### config.mk
export PLATFORM = asap7
export DESIGN_NAME = lf_reader
export DESIGN_NICKNAME = d
export VERILOG_FILES = /design/src/rtl/lf_reader.sv
export SDC_FILE = /design/constraint.sdc
export NUM_CORES = 1
export LEC_CHECK = 0
export ABC_AREA = 1
export BUFFER_PORTS_ARGS = -buffer_cell BUFx2_ASAP7_75t_R
export CAP_MARGIN = 10
export CORE_MARGIN = 2.5
export CORE_UTILIZATION = 40
export CORNER = BC
export DETAILED_ROUTE_END_ITERATION = 12
export PLACE_DENSITY = 0.63
export SLEW_MARGIN = 20
export SYNTH_ARGS = -nofsm -noshare
export SYNTH_HDL_FRONTEND = slang
export SYNTH_SLANG_ARGS = --single-unit
### constraint.sdc
# times in ps, capacitances in fF
create_clock -name CLK -period 360 [get_ports CLK]
set_input_delay 18 -clock CLK [delete_from_list [all_inputs] [get_ports CLK]]
set_output_delay 18 -clock CLK [all_outputs]
set_load 2 [all_outputs]
### src/rtl/lf_reader.sv
// lf_reader: streams one stored frame out of a frame buffer when the
// compensator flags the frame as written (rising edge of LF_conceal).
//
// Ports:
//   CLK, reset            clock, asynchronous active-low reset
//   height, width         frame size, captured when a readout starts
//   LF_conceal            frame-written flag; a rising edge starts a readout
//   rd_addr/rd_en/rd_data frame-buffer read port, data one cycle after rd_en
//   pix_*                 valid/ready pixel stream with sol/eol/eof markers
//   busy, done            readout in progress / one-cycle completion pulse
module lf_reader #(
  parameter int DATA_W = 8,
  parameter int ADDR_W = 16
) (
  input  logic              CLK,
  input  logic              reset,
  input  logic [7:0]        height,
  input  logic [7:0]        width,
  input  logic              LF_conceal,
  output logic [ADDR_W-1:0] rd_addr,
  output logic              rd_en,
  input  logic [DATA_W-1:0] rd_data,
  output logic [DATA_W-1:0] pix_data,
  output logic              pix_valid,
  input  logic              pix_ready,
  output logic              pix_sol,
  output logic              pix_eol,
  output logic              pix_eof,
  output logic              busy,
  output logic              done
);

  typedef enum logic [1:0] {IDLE, RUN, DRAIN, FIN} state_t;

  typedef struct packed {
    logic [DATA_W-1:0] data;
    logic              sol;
    logic              eol;
    logic              eof;
  } ent_t;

  state_t      state, state_nxt;
  logic        lf_q, start_q;
  logic [7:0]  h_q, w_q, col, row;
  logic        last_col, last_pix;
  logic        inflight;
  logic [2:0]  fl_q;          // {sol,eol,eof} of the read in flight
  ent_t        fifo [2];
  logic        wp, rp;
  logic [1:0]  count;
  logic [1:0]  committed;
  logic        xfer;

  assign last_col  = (col == w_q - 8'd1);
  assign last_pix  = last_col && (row == h_q - 8'd1);

  assign pix_valid = (count != 2'd0);
  assign xfer      = pix_valid & pix_ready;
  // Flags are gated so nothing stale is visible when the FIFO is empty.
  assign pix_data  = fifo[rp].data;
  assign pix_sol   = pix_valid & fifo[rp].sol;
  assign pix_eol   = pix_valid & fifo[rp].eol;
  assign pix_eof   = pix_valid & fifo[rp].eof;

  // Slots already spoken for: stored entries plus the read still returning,
  // minus the entry leaving this cycle. A new read only if one slot is free.
  assign committed = count + {1'b0, inflight} - {1'b0, xfer};
  assign rd_en     = (state == RUN) && (committed < 2'd2);

  assign busy      = (state == RUN) || (state == DRAIN);
  assign done      = (state == FIN);

  always_comb begin
    state_nxt = state;
    case (state)
      IDLE:    if (start_q) state_nxt = (height != 8'd0 && width != 8'd0) ? RUN : FIN;
      RUN:     if (rd_en && last_pix) state_nxt = DRAIN;
      DRAIN:   if (xfer && pix_eof) state_nxt = FIN;
      FIN:     state_nxt = IDLE;
      default: state_nxt = IDLE;
    endcase
  end

  always_ff @(posedge CLK or negedge reset) begin
    if (!reset) begin
      state    <= IDLE;
      lf_q     <= 1'b1;   // a flag already high through reset is not an edge
      start_q  <= 1'b0;
      h_q      <= '0;
      w_q      <= '0;
      col      <= '0;
      row      <= '0;
      rd_addr  <= '0;
      inflight <= 1'b0;
      fl_q     <= '0;
      fifo[0]  <= '0;
      fifo[1]  <= '0;
      wp       <= 1'b0;
      rp       <= 1'b0;
      count    <= '0;
    end else begin
      state   <= state_nxt;
      lf_q    <= LF_conceal;
      // Edges seen outside IDLE are dropped here, so none can be queued.
      start_q <= LF_conceal & ~lf_q & (state == IDLE);

      if (state == IDLE && start_q) begin
        h_q <= height;
        w_q <= width;
        col <= '0;
        row <= '0;
        if (height != 8'd0 && width != 8'd0) rd_addr <= '0;
      end

      if (rd_en) begin
        fl_q <= {col == 8'd0, last_col, last_pix};
        // Address stops on the last pixel so it never wraps and holds after RUN.
        if (!last_pix) begin
          rd_addr <= rd_addr + ADDR_W'(1);
          if (last_col) begin
            col <= '0;
            row <= row + 8'd1;
          end else begin
            col <= col + 8'd1;
          end
        end
      end

      inflight <= rd_en;
      if (inflight) begin
        fifo[wp] <= {rd_data, fl_q};
        wp       <= ~wp;
      end
      if (xfer) rp <= ~rp;
      count <= committed;
    end
  end

endmodule
### asap7_excerpts/config.mk
# Excerpt of asap7/config.mk
# A value set with ?= is a default, which the design's own settings replace.
export DONT_USE_CELLS          = *x1p*_ASAP7* *xp*_ASAP7*
export DONT_USE_CELLS          += SDF* ICG*
export MIN_ROUTING_LAYER       ?= M2
export MIN_CLK_ROUTING_LAYER   ?= M4
export MAX_ROUTING_LAYER       ?= M7
### asap7_excerpts/tech.lef
# Excerpt of asap7/lef/asap7_tech_1x_201209.lef
LAYER M1
  TYPE ROUTING ;
  DIRECTION VERTICAL ;
  PITCH 0.036 ;
  WIDTH 0.018 ;
END M1
LAYER M2
  TYPE ROUTING ;
  DIRECTION HORIZONTAL ;
  WIDTH 0.018 ;
  PITCH 0.045 0.036 ;
END M2
LAYER M3
  TYPE ROUTING ;
  DIRECTION VERTICAL ;
  PITCH 0.036 ;
  WIDTH 0.018 ;
END M3
LAYER M4
  TYPE ROUTING ;
  DIRECTION HORIZONTAL ;
  PITCH 0.048 ;
  WIDTH 0.024 ;
END M4
LAYER M5
  TYPE ROUTING ;
  DIRECTION VERTICAL ;
  PITCH 0.048 ;
  WIDTH 0.024 ;
END M5
LAYER M6
  TYPE ROUTING ;
  DIRECTION HORIZONTAL ;
  PITCH 0.064 ;
  WIDTH 0.032 ;
END M6
LAYER M7
  TYPE ROUTING ;
  DIRECTION VERTICAL ;
  PITCH 0.064 ;
  WIDTH 0.032 ;
  TYPE ROUTING ;
  DIRECTION VERTICAL ;
END M7
# Excerpt of asap7/lef/asap7sc7p5t_28_R_1x_220121a.lef
SITE asap7sc7p5t
  CLASS CORE ;
  SIZE 0.054 BY 0.270 ;
END asap7sc7p5t
### asap7_excerpts/setRC.tcl
# Excerpt of asap7/setRC.tcl
# kohm/um and fF/um, for estimates until the routed wires are extracted.
set_layer_rc -layer M2 -resistance 4.62311E-02 -capacitance 1.84542E-01
set_layer_rc -layer M3 -resistance 3.63251E-02 -capacitance 1.53955E-01
set_layer_rc -layer M4 -resistance 2.03083E-02 -capacitance 1.89434E-01
set_layer_rc -layer M5 -resistance 1.93005E-02 -capacitance 1.71593E-01
set_layer_rc -layer M6 -resistance 1.18619E-02 -capacitance 1.76146E-01
set_layer_rc -layer M7 -resistance 1.25311E-02 -capacitance 1.47030E-01
set_wire_rc -signal -resistance 3.23151E-02 -capacitance 1.73323E-01
set_wire_rc -clock -resistance 5.13971E-02 -capacitance 1.44549E-01
### asap7_excerpts/cells.lib
/* Excerpt of the cell library that the flow read, with its values unchanged. Cells: for some kinds
   of gate, the type with the most instances after synthesis of run 1. It also covers part of the
   worst setup path after synthesis of run 1. Delay tables are given for some arcs of that path, cut
   to the rows and columns near its slews and loads. All files have the units and conditions of the
   first. Other cells, attributes and tables are omitted. */
/* asap7/lib/NLDM/asap7sc7p5t_AO_RVT_FF_nldm_211120.lib.gz */
library (asap7sc7p5t_AO_RVT_FF_nldm_211120) {
  delay_model : table_lookup;
  capacitive_load_unit (1,ff);
  leakage_power_unit : "1pW";
  time_unit : "1ps";
  voltage_unit : "1V";
  nom_temperature : 0;
  nom_voltage : 0.77;
  operating_conditions (PVT_0P77V_0C) {
    process : 1;
    temperature : 0;
    voltage : 0.77;
  }
  cell (AO21x1_ASAP7_75t_R) {
    area : 0.08748;
    leakage_power () {
      value : 82.0151;
    }
    pin (Y) {
      direction : output;
      function : "(A1 * A2) + (B)";
    }
    pin (A1) {
      direction : input;
      capacitance : 0.620008;
    }
    pin (A2) {
      direction : input;
      capacitance : 0.634173;
    }
    pin (B) {
      direction : input;
      capacitance : 0.634463;
    }
  }
}
/* asap7/lib/NLDM/asap7sc7p5t_INVBUF_RVT_FF_nldm_220122.lib.gz */
library (asap7sc7p5t_INVBUF_RVT_FF_nldm_211120) {
  lu_table_template (delay_template_7x7_x1) {
    variable_1 : input_net_transition;
    variable_2 : total_output_net_capacitance;
  }
  cell (BUFx12f_ASAP7_75t_R) {
    area : 0.26244;
    pin (Y) {
      direction : output;
      function : "A";
      timing () {
        related_pin : "A";
        timing_sense : positive_unate;
        timing_type : combinational;
        cell_rise (delay_template_7x7_x1) {
          index_1 ("20, 40");
          index_2 ("11.52, 23.04");
          values ( \
            "17.655, 20.8807", \
            "21.0962, 24.3763" \
          );
        }
      }
    }
    pin (A) {
      direction : input;
      capacitance : 2.60175;
    }
  }
  cell (INVx1_ASAP7_75t_R) {
    area : 0.04374;
    leakage_power () {
      value : 32.6162;
    }
    pin (Y) {
      direction : output;
      function : "!A";
    }
    pin (A) {
      direction : input;
      capacitance : 0.683716;
    }
  }
}
/* asap7/lib/NLDM/asap7sc7p5t_SIMPLE_RVT_FF_nldm_211120.lib.gz */
library (asap7sc7p5t_SIMPLE_RVT_FF_nldm_250407) {
  lu_table_template (delay_template_7x7) {
    variable_1 : input_net_transition;
    variable_2 : total_output_net_capacitance;
  }
  cell (NAND2x1_ASAP7_75t_R) {
    area : 0.08748;
    cell_leakage_power : 73.0228;
    leakage_power () {
      value : 73.0228;
    }
    pin (Y) {
      direction : output;
      function : "(!A) + (!B)";
      timing () {
        related_pin : "B";
        timing_sense : negative_unate;
        timing_type : combinational;
        cell_rise (delay_template_7x7) {
          index_1 ("5, 10, 20");
          index_2 ("0.72, 1.44, 2.88");
          values ( \
            "6.22961, 8.31209, 12.2772", \
            "7.80387, 9.91639, 13.8902", \
            "10.0462, 12.84, 17.2648" \
          );
        }
      }
    }
    pin (A) {
      direction : input;
      capacitance : 1.07898;
    }
    pin (B) {
      direction : input;
      capacitance : 1.08055;
    }
  }
  cell (NAND2x2_ASAP7_75t_R) {
    area : 0.1458;
    pin (Y) {
      direction : output;
      function : "(!A) + (!B)";
      timing () {
        related_pin : "A";
        timing_sense : negative_unate;
        timing_type : combinational;
        cell_rise (delay_template_7x7) {
          index_1 ("20, 40");
          index_2 ("2.88, 5.76, 11.52");
          values ( \
            "14.6549, 18.7669, 26.515", \
            "19.5022, 24.8643, 33.517" \
          );
        }
      }
    }
    pin (A) {
      direction : input;
      capacitance : 2.09909;
    }
    pin (B) {
      direction : input;
      capacitance : 2.22176;
    }
  }
  cell (NOR2x1_ASAP7_75t_R) {
    area : 0.08748;
    cell_leakage_power : 45.8729;
    leakage_power () {
      value : 45.8729;
    }
    pin (Y) {
      direction : output;
      function : "(!A * !B)";
      timing () {
        related_pin : "A";
        timing_sense : negative_unate;
        timing_type : combinational;
        cell_fall (delay_template_7x7) {
          index_1 ("5, 10");
          index_2 ("1.44, 2.88");
          values ( \
            "8.75091, 12.1944", \
            "10.2766, 13.7406" \
          );
        }
      }
    }
    pin (A) {
      direction : input;
      capacitance : 1.08944;
    }
    pin (B) {
      direction : input;
      capacitance : 1.10419;
    }
  }
  cell (NOR2x2_ASAP7_75t_R) {
    area : 0.1458;
    pin (Y) {
      direction : output;
      function : "(!A * !B)";
      timing () {
        related_pin : "B";
        timing_sense : negative_unate;
        timing_type : combinational;
        cell_fall (delay_template_7x7) {
          index_1 ("10, 20, 40");
          index_2 ("1.44, 2.88, 5.76");
          values ( \
            "7.20706, 9.18673, 12.7118", \
            "8.93499, 11.553, 15.7468", \
            "11.2469, 14.6501, 20.1329" \
          );
        }
      }
    }
    pin (A) {
      direction : input;
      capacitance : 2.10831;
    }
    pin (B) {
      direction : input;
      capacitance : 2.22658;
    }
  }
  cell (XNOR2x2_ASAP7_75t_R) {
    area : 0.16038;
    pin (Y) {
      direction : output;
      function : "(A * B) + (!A * !B)";
      timing () {
        related_pin : "B";
        timing_sense : non_unate;
        timing_type : combinational;
        cell_rise (delay_template_7x7) {
          index_1 ("10, 20, 40");
          index_2 ("1.44, 2.88");
          values ( \
            "21.748, 24.0141", \
            "24.3823, 26.647", \
            "27.984, 30.251" \
          );
        }
      }
    }
    pin (A) {
      direction : input;
      capacitance : 1.08224;
    }
    pin (B) {
      direction : input;
      capacitance : 1.01434;
    }
  }
}
/* asap7/lib/NLDM/asap7sc7p5t_SEQ_RVT_FF_nldm_220123.lib */
library (asap7sc7p5t_SEQ_RVT_FF_nldm_220123) {
  lu_table_template (delay_template_7x7) {
    variable_1 : input_net_transition;
    variable_2 : total_output_net_capacitance;
  }
  cell (DFFASRHQNx1_ASAP7_75t_R) {
    area : 0.37908;
    leakage_power () {
      value : 190.671;
    }
    pin (QN) {
      direction : output;
      function : "IQN";
      timing () {
        related_pin : "CLK";
        timing_sense : non_unate;
        timing_type : rising_edge;
        cell_fall (delay_template_7x7) {
          index_1 ("5, 10");
          index_2 ("2.88, 5.76, 11.52");
          values ( \
            "46.7566, 56.3899, 71.9257", \
            "48.2945, 57.9249, 73.4601" \
          );
        }
      }
    }
    pin (CLK) {
      direction : input;
      capacitance : 0.503152;
    }
    pin (D) {
      direction : input;
      capacitance : 0.623429;
    }
    pin (RESETN) {
      direction : input;
      capacitance : 0.802909;
    }
    pin (SETN) {
      direction : input;
      capacitance : 1.16446;
    }
    ff (IQN,IQNN) {
      clear : "!SETN";
      clocked_on : "CLK";
      next_state : "!D";
      preset : "!RESETN";
    }
  }
}
==> Yosys cells after proc, flatten, opt, wreduce, memory -nomap -nowiden <==
Cells that the tools add are included.
{ "word_totals": {"regBits": 82, "input_bits": 28, "word_cells": 88} }
{ "op_classes": {"bitwise": 11, "n_eq_ne": 8, "n_lt_le_gt_ge": 4, "muxes": 23, "reduce_logical": 14, "add_sub_neg": 7} }
{ "op_table": {"columns": ["op", "n"], "rows": [
  ["16-bit two-way mux", 4],
  ["8-bit two-way mux", 8],
  ["11-bit two-way mux", 4],
  ["22-bit bitwise mux", 1],
  ["16-bit by 1-bit adder with 16-bit output (second input constant)", 1],
  ["8-bit by 1-bit adder with 8-bit output (second input constant)", 2],
  ["8-bit == test", 2],
  ["8-bit nonzero test", 2],
  ["8-bit by 1-bit subtractor with 8-bit output (second input constant)", 2],
  ["11-bit demux with 1-bit select", 1],
  ["8-bit logical NOT", 1],
  ["2-bit two-way mux", 4],
  ["2-bit case mux with 4 select lines", 1],
  ["1-bit logical AND", 7],
  ["1-bit bitwise AND", 6],
  ["2-bit == test (second input constant)", 2],
  ["2-bit greater-or-equal comparator (second input constant)", 2],
  ["2-bit by 1-bit inequality test with 1-bit output (second input constant)", 2],
  ["1-bit inverter with 2-bit output", 2],
  ["1-bit inverter", 3],
  ["3-bit AND reduction", 1],
  ["2-bit by 1-bit adder with 2-bit output", 1],
  ["2-bit by 1-bit == test with 1-bit output (second input constant)", 1],
  ["2-bit logical NOT", 1],
  ["6 further kinds", 6]
]} }

==> Depth between registers and ports, before layout <==
Gate-level depths: netlist of run 1.
{ "depth": {"depth_word": 8, "depth_mapped": 14} }

==> Least setup slack after synthesis of run 1 <==
OpenSTA, ideal clock, no wires.
{ "synth_timing": {"kind": "flip-flop to flip-flop", "start": "reg h_q[1]", "end": "reg rd_addr[3]", "setup_slack_ps": 87.0, "required_time_ps": 345.0, "setup_ps": 15.0, "arrival_time_ps": 257.9, "period_less_slack_ps": 273.0, "path_buffers": 1, "path_stages_with_launch": 14, "cell_sequence": "DFFASRHQNx1 NAND2x2 NOR2x2 NAND2x2 NOR2x2 NAND2x1 XNOR2x2 NOR2x1 NAND2x2 NAND2x2 NAND2x2 BUFx12f NAND2x2 NAND2x2"} }
{ "synth_via": {"elab_chain_len": 5} }
{ "synth_lines": {"columns": ["element", "line", "text"], "rows": [
  ["start, declared", "44", "logic [7:0] h_q, w_q, col, row;"],
  ["start signal, assigned", "108", "h_q <= height;"],
  ["8-bit by 1-bit subtractor with 8-bit output", "55", "assign last_pix = last_col && (row == h_q - 8'd1);"],
  ["8-bit == test", "55", null],
  ["1-bit logical AND", "55", null],
  ["16-bit two-way mux", "118", "if (!last_pix) begin"],
  ["16-bit two-way mux", "115", "if (rd_en) begin"],
  ["end signal, assigned", "119", "rd_addr <= rd_addr + ADDR_W'(1);"],
  ["end, declared", "20", "output logic [ADDR_W-1:0] rd_addr,"]
]} }
Every way passes these cells.
A chain may end at the register's enable or synchronous reset.

==> Worst setup path after layout of run 1 <==
{ "layout_timing": {"start": "reg w_q[1]", "end": "reg col[5]"} }
{ "layout_via": {"elab_chain_len": 5, "word_cells_on_any_way": 6, "classes_between": "add/sub: 1; eq/ne: 1; mux: 3; reduce/logical: 1"} }
{ "layout_lines": {"columns": ["element", "line", "text"], "rows": [
  ["start, declared", "44", null],
  ["start signal, assigned", "109", "w_q <= width;"],
  ["8-bit by 1-bit subtractor with 8-bit output (*)", "54", "assign last_col = (col == w_q - 8'd1);"],
  ["8-bit == test (*)", "54", null],
  ["8-bit two-way mux / 1-bit logical AND (equally long branches)", "120, 55", null],
  ["8-bit two-way mux (*)", "118", null],
  ["8-bit two-way mux (*)", "115", null],
  ["end signal, assigned", "124", "col <= col + 8'd1;"],
  ["end, declared", "44", null]
]} }
Every way passes the cells marked *; elsewhere a longest branch is shown, timed or not.

==> Use of the excerpt's cells after synthesis of run 1 <==
{ "synth_cell_usage": {"columns": ["lib_cell", "n", "area_um2"], "rows": [
  ["DFFASRHQNx1", 82, 31.085],
  ["NAND2x1", 66, 5.774],
  ["INVx1", 54, 2.362],
  ["NOR2x1", 49, 4.287],
  ["AO21x1", 42, 3.674],
  ["NAND2x2", 28, 4.082],
  ["XNOR2x2", 4, 0.642],
  ["NOR2x2", 4, 0.583],
  ["BUFx12f", 1, 0.262],
  ["other types (20)", 219, 26.404],
  ["all cells", 549, 79.155]
]} }

==> Worst setup path after synthesis of run 1, arc by arc <==
OpenSTA, ideal clock, no wires.
{ "synth_launch": {"kind": "flip-flop to flip-flop", "launch_clk_at_ps": 0.0} }
{ "synth_path_arcs": {"columns": ["lib_cell", "pins", "edges", "input_transition_ps", "load_fF", "arc_delay_ps"], "rows": [
  ["DFFASRHQNx1", "CLK -> QN", "rise -> fall", 0.0, 4.12, 49.4],
  ["NAND2x2", "A -> Y", "fall -> rise", 32.7, 5.27, 21.8],
  ["NOR2x2", "A -> Y", "rise -> fall", 26.0, 3.14, 14.5],
  ["NAND2x2", "B -> Y", "fall -> rise", 16.2, 4.22, 13.9],
  ["NOR2x2", "B -> Y", "rise -> fall", 23.3, 2.08, 10.5],
  ["NAND2x1", "B -> Y", "fall -> rise", 14.9, 1.63, 11.9],
  ["XNOR2x2", "B -> Y", "rise -> rise", 19.1, 1.05, 23.5],
  ["NOR2x1", "A -> Y", "rise -> fall", 7.9, 2.22, 11.5],
  ["NAND2x2", "B -> Y", "fall -> rise", 15.5, 5.53, 15.6],
  ["NAND2x2", "B -> Y", "rise -> fall", 23.0, 11.44, 20.9],
  ["NAND2x2", "B -> Y", "fall -> rise", 31.1, 9.33, 25.8],
  ["BUFx12f", "A -> Y", "rise -> rise", 34.7, 22.18, 23.2],
  ["NAND2x2", "B -> Y", "rise -> fall", 17.3, 2.22, 8.5],
  ["NAND2x2", "B -> Y", "fall -> rise", 10.8, 0.62, 6.9]
]} }
{ "synth_path_end": {"arrival_time_ps": 257.9, "required_time_ps": 345.0, "setup_slack_ps": 87.0} }

==> key figures, run 1 <==
Yosys
  • Yosys cell types: 29
  • Cells after Synth: 549
  • Async S/R FF share, synth: 100%
  • Main synth FF type: DFFASRHQNx1
  • Mapped Avg Cell Area: 0.144 µm²
  • Synthesis warning total: 1
  • Post-synth design cell area: between 70 and 80 µm²
  • #FFs+latches synth: 82
  • Register area share after synthesis: 39.3%

Detailed routing
  • Vias post-DR: 5,166
  • DR DRC count: 0
  • DRT antenna net count: 0
  • Final wirelength: roughly 1500 µm
  • Vias per cell: 6.16
  • M4 Wirelength: 109 µm
  • Average wire per standard cell: between 1.5 and 2 µm
  • Initial drt markers: 50
  • Routed wl M3: 758 µm
  • Drt pass-1 iters: 4
  • WL M2: 568 µm

Clocking
  • Worst-path clk slew: 20 ps
  • CTS Root Cell: BUFx4
  • Post-CTS setup repair buffer count: 0
  • Post-CTS Hold Fix Bufs: 46
  • CTS Sinks: a little over 80
  • CTS tree: built
  • Clock Tree Buf Depth: 2
  • H-tree levels: 3
  • Cts repair resizes: 0
  • Clock Latency Late Sink: 50 ps
  • CTS buffer count: 9

Power and ir drop
  • Leakage: around 47 nW
  • VDD IR max: about 0.005 V
  • Design Power: 2.11 mW
  • Total power divided by cell area: 22,500 nW/µm²

Global route
  • Largest net degree at the start of global routing: 56
  • First-pass GRT wire length: 2450 µm
  • Total gr overflow: 0
  • Overall global routing resource usage: around 5%
  • Vias in the first global route: roughly 5.0k

Critical path
  • Crit path max fanout: 21
  • CP Capture Type: flop
  • WS Path Type: flop to flop
  • Critical path required time: 395 ps
  • Startpoint Class: flop
  • Critical Path AT: about 340 ps

STA
  • Worst slew margin: 31.3%
  • Worst hold slack: between 2 and 2.5 ps
  • Fin crit share: 84.2%
  • Final setup vio count: 0
  • RSZ-0062 raised after global routing: no
  • Worst Clk Skew: approximately 3.6 ps
  • Tmin final: 303 ps
  • Slew @ Worst Pin: 220 ps
  • Fmax: 3.30 GHz
  • Setup ws final: ~57 ps
  • Max-slew violations: 0
  • Hold Fails Final Rpt: 0
  • Setup TNS: 0 ps

Die
  • Chip Width: 19.1 µm
  • Full die area: 364 µm²
  • Die Y: 19.1 µm
  • Number of I/O pins: just under 60
  • Rows: 51
  • Starting density of the core: 41.1%
  • Core area: 193 µm²

Outcome
  • Status: completed

Cells and area
  • Share of cells above drive strength 1: roughly 33%
  • Fill count: approximately 1.0k
  • Area delta synth->final: 18.4%
  • Design Area, Final: approximately 94 µm²
  • Ant. Diodes: 0
  • Layout Nets: 759

Placed design
  • DP Worst Slack: about 54 ps
  • Placed Area: about 89 µm²
  • Placer congestion estimate: 0.535
  • Post-DP HPWL: 1100 µm
  • Port Buffer Count: 58

Min path
  • Hold WC Path Type: input pin to flop

Run
  • Max Cap Viol: 0
## worst paths after layout
path	startpoint	endpoint	slack (ps)	depth (start not counted)
setup / recovery	w_q[1]	col[5]	57	11
hold / removal	LF_conceal	lf_q	2	4
setup reg to reg	w_q[1]	col[5]	57	11
hold reg to reg	lf_q	start_q	38	1
max in group asynchronous	reset	w_q[4]	272	2
min in group asynchronous	reset	state[1]	5	1
## routing by layer
layer | vias up | part of all wire (%) | global-route usage, %
M7 | - | 0 | 0
M5 | 0 | 3.8 | 1.74
M3 | 200 | 51 | 10.5
M2 | 2877 | 38 | 10.8
M6 | 0 | 0 | 0
M4 | 54 | 7.3 | 1.83
M1 | 2035 | - | -
## cell usage after synthesis, types with 3 or more instances
cell type / instances / area (µm²)
XOR2x2: 39 / 6.25
NOR2x2: 4 / 0.583
OAI21x1: 18 / 2.10
BUFx2: 17 / 1.24
AOI21x1: 37 / 4.32
DFFASRHQNx1: 82 / 31.1
INVx1: 54 / 2.36
XNOR2x2: 4 / 0.642
NAND2x1: 66 / 5.77
OA21x2: 19 / 1.94
AO21x1: 42 / 3.67
BUFx3: 5 / 0.437
OR4x1: 6 / 0.612
NOR2x1: 49 / 4.29
AND2x2: 17 / 1.49
NAND3x1: 21 / 3.37
NOR3x1: 3 / 0.481
NAND2x2: 28 / 4.08
AND3x1: 19 / 1.66
OAI22x1: 8 / 1.17
XOR2x1: 3 / 0.525
## state kept, by name, indices dropped and copies added (netlist names)
register	cells
fifo	22
w_q	8
row	8
count	2
inflight	1
h_q	8
fl_q	3
lf_q	1
wp	1
start_q	1
rp	1
rd_addr	16
col	8
state	2
## power breakdown
group          internal (mW)  total (mW)  switching (mW)
sequential             0.488       0.643           0.155
clock                 0.0909       0.222           0.131
combinational          0.552        1.25           0.695
total                   1.13        2.11           0.981
## cell type report
cell class	instances	area (µm²)	area share, %
multi-input combinational	386	43.4	46.3
sequential	82	31.1	33.2
timing repair buffer	115	8.59	9.16
tie	82	3.59	3.83
tap	102	2.97	3.17
inverter	55	2.43	2.60
clock buffer	11	1.22	1.31
clock inverter	5	0.437	0.467
## through the flow
step           utilization (%)  std cells
2_1_floorplan                -        630
3_5_place_dp              46.0        775
3_3_place_gp              46.0        775
6_report                  48.7        838
4_1_cts                   48.6        837
5_1_grt                   48.7        838
## cell families after synthesis
group,count (synthesis),synth area share [%]
AO/OA/AOI/OAI,124,16.7
XOR/XNOR,47,9.60
buffers and inverters,80,5.86
flip-flops,82,39.3
other,1,0.0553
AND/OR/NAND/NOR,215,28.6
## critical path, stage by stage, from the launching register on
cell	delay, ps
DFFASRHQNx1	64
NAND2x1	22
NOR2x2	15
NAND2x2	16
XOR2x1	18
XOR2x2	25
NOR2x1	12
AO21x1	23
BUFx3	32
INVx1	38
NAND2x1	13
OAI22x1	10
## cells in the final DEF (no fill, tap or decap), types with 2 or more instances in the layout
master / n
NAND2x1: 66
BUFx3: 9
NOR2x2: 4
AOI21x1: 37
XOR2x2: 39
INVx4: 3
INVx3: 2
AND3x1: 19
DFFASRHQNx1: 82
XOR2x1: 3
NAND2x2: 28
TIEHIx1: 82
OAI21x1: 18
OR4x1: 6
XNOR2x2: 4
INVx1: 54
AND2x2: 17
OA21x2: 19
BUFx4: 9
BUFx2: 106
NOR3x1: 3
AO21x1: 42
OAI22x1: 8
NOR2x1: 49
NAND3x1: 21
(Power assumes the default switching activity.)
==> run 2: changes to the inputs <==
==> constraint.sdc (replaced) <==
# times in ps, capacitances in fF
create_clock -name CLK -period 310 [get_ports CLK]
set_input_delay 15.5 -clock CLK [delete_from_list [all_inputs] [get_ports CLK]]
set_output_delay 15.5 -clock CLK [all_outputs]
set_load 2 [all_outputs]
==> run 2 against run 1 <==
Effect of this change: critical path depth stayed put; final cell count increased by 1.3%; clock-buffer cell count down 2; setup slack lost 44 ps; critical endpoint unchanged.
==> key figures, run 2 (synthesized netlist as in run 1, its figures left out) <==
Outcome
  • Status: completed

Critical path
  • WS Path Type: flop to flop
  • Critical Path AT: 332 ps (-6 ps)
  • Startpoint Class: flop
  • Crit path max fanout: 21 (unchanged)
  • Critical path required time: 345 ps (-51 ps)
  • CP Capture Type: flop
  • Capturing point of the worst reg2reg path: col[5]
  • Reg-to-Reg Start: w_q[1]
  • R2R cell count: 11 (unchanged)
  • FF-to-FF setup slack: 13 ps (-44 ps)

STA
  • Fmax: 3.36 GHz (+1.9%)
  • Max-slew violations: 0 (unchanged)
  • Setup TNS: 0 ps (unchanged)
  • Hold Fails Final Rpt: 0 (unchanged)
  • Worst slew margin: 39.0% (+7.8 points)
  • Fin crit share: 95.9% (+12 points)
  • Setup ws final: 12.6 ps (-44.4 ps)
  • RSZ-0062 raised after global routing: no
  • Tmin final: 297 ps (-5.58 ps)
  • Worst Clk Skew: 4.51 ps (+0.888 ps)
  • Worst hold slack: 0.476 ps (-1.69 ps)
  • Slew @ Worst Pin: 195 ps (-24.9 ps)
  • Final setup vio count: 0 (unchanged)

Placed design
  • Inst Count DP: 774 (-0.13%)
  • DP Worst Slack: 20.3 ps (-33.8 ps)
  • Placed Area: 88.6 µm² (about the same)
  • Placer congestion estimate: 0.542 (+1.2%)
  • Post-DP HPWL: 1100 µm (+0.19%)
  • Port Buffer Count: 58 (unchanged)

Detailed routing
  • M4 Wirelength: 104 µm (-4.6%)
  • Final wirelength: 1520 µm (+2.0%)
  • WL M2: 593 µm (+4.4%)
  • Initial drt markers: 137 (+170%)
  • Vias per cell: 6.17 (+0.16%)
  • Routed wl M3: 780 µm (+2.9%)
  • Average wire per standard cell: 1.79 µm (+0.69%)
  • Vias post-DR: 5,242 (+1.5%)
  • Drt pass-1 iters: 4 (unchanged)
  • DRT antenna net count: 0 (unchanged)
  • DR DRC count: 0 (unchanged)

Clocking
  • CTS Sinks: 82 (unchanged)
  • Clock Latency Late Sink: 50 ps (about the same)
  • CTS tree: built
  • H-tree levels: 3 (unchanged)
  • Post-CTS setup repair buffer count: 0 (unchanged)
  • CTS Root Cell: BUFx4
  • Cts repair resizes: 0 (unchanged)
  • CTS buffer count: 9 (unchanged)
  • Clock Tree Buf Depth: 2 (unchanged)
  • Worst-path clk slew: 21 ps (about the same)

Die
  • Rows: 51 (unchanged)
  • Die Y: 19.1 µm (unchanged)
  • Full die area: 364 µm² (unchanged)
  • Chip Width: 19.1 µm (unchanged)
  • Starting density of the core: 41.1% (unchanged)
  • Number of I/O pins: 59 (unchanged)
  • Core area: 193 µm² (unchanged)

Cells and area
  • Utilization after layout: 49.4% (+0.74 points)
  • Highest-count cells in the layout ignoring fill and taps: 117 x BUFx2, 82 x DFFASRHQNx1, 82 x TIEHIx1
  • Register area: 31.1 µm² (unchanged)
  • Most flops, register: fifo
  • Area delta synth->final: 20.2%
  • Largest register FFs: 22 (unchanged)
  • Share of cells above drive strength 1: 34.1% (+0.98 points)
  • Multi-input gate area: 43.4 µm² (unchanged)
  • Layout Nets: 770 (+1.4%)
  • Fill count: 993 (-2.3%)
  • Ant. Diodes: 0 (unchanged)
  • Largest regs: fifo x22, rd_addr x16
  • Finished Layout Cells: 849 (+1.3%)
  • Commonest non-fill, non-tap cell in the layout: BUFx2
  • Design Area, Final: 95.1 µm² (+1.5%)

Global route
  • Overall global routing resource usage: 5.22% (+0.099 points)
  • Grt M2 use: 11.3% (+0.53 points)
  • Vias in the first global route: 5,128 (+1.7%)
  • M4 Use GR: 1.82% (-0.011 points)
  • First-pass GRT wire length: 2510 µm (+2.3%)
  • M3 usage: 10.7% (+0.20 points)
  • GR peak layer: M2
  • Total gr overflow: 0 (unchanged)
  • Largest net degree at the start of global routing: 51 (-8.9%)

Power and ir drop
  • Leakage: 47.9 nW (+1.1%)
  • Total power divided by cell area: 25,700 nW/µm² (+14%)
  • VDD IR max: 0.00561 V (+9.7%)
  • Design Power: 2.45 mW (+16%)

Min path
  • Hold WC Path Type: input pin to async pin

Run
  • Max Cap Viol: 0 (unchanged)
==> run 2: worst max-delay path by stage <==
stage / startpoint / end / slack [ps] / cells past startpoint
detailed placement: w_q[1] / col[4] / 20 / 11
global placement: w_q[1] / col[3] / 24 / 11
global route: w_q[1] / col[3] / 4 / 11
finish: w_q[1] / col[5] / 13 / 11
CTS: w_q[1] / col[5] / 16 / 11
floorplan: h_q[1] / rd_addr[3] / 37 / 13
==> run 2: metal layers <==
layer	up-vias	part of all wire, %
M4	50	6.8
M3	181	51
M1	2059	-
M2	2952	39
M5	0	2.9
M7	-	0
M6	0	0
==> run 2: cell type report <==
type | instances | share of cell area [%]
clock inverter | 7 | 1.39
sequential | 82 | 32.7
tie | 82 | 3.77
inverter | 55 | 2.56
timing repair buffer | 126 | 9.91
tap | 102 | 3.13
clock buffer | 9 | 0.965
multi-input combinational | 386 | 45.6
==> run 2: report_power, final <==
| part | total (mW) | switching [mW] | internal, mW |
|---|---|---|---|
| Clock | 0.256 | 0.167 | 0.0883 |
| Combinational | 1.44 | 0.803 | 0.641 |
| Sequential | 0.749 | 0.182 | 0.567 |
==> run 2: worst max-delay path, cell delays in order (launching register included) <==
cell and delay, ps:
DFFASRHQNx1 65, NAND2x1 22, NOR2x2 15, NAND2x2 16, XOR2x1 18, XOR2x2 25, NOR2x1 12, AO21x1 24
BUFx6f 22, INVx1 32, NAND2x1 12, OAI22x1 10
==> run 2: timing repair <==
action,CTS,global route
hold endpoints to repair,35,8
endpoints found under the setup margin,0,0
hold buffers,55,4
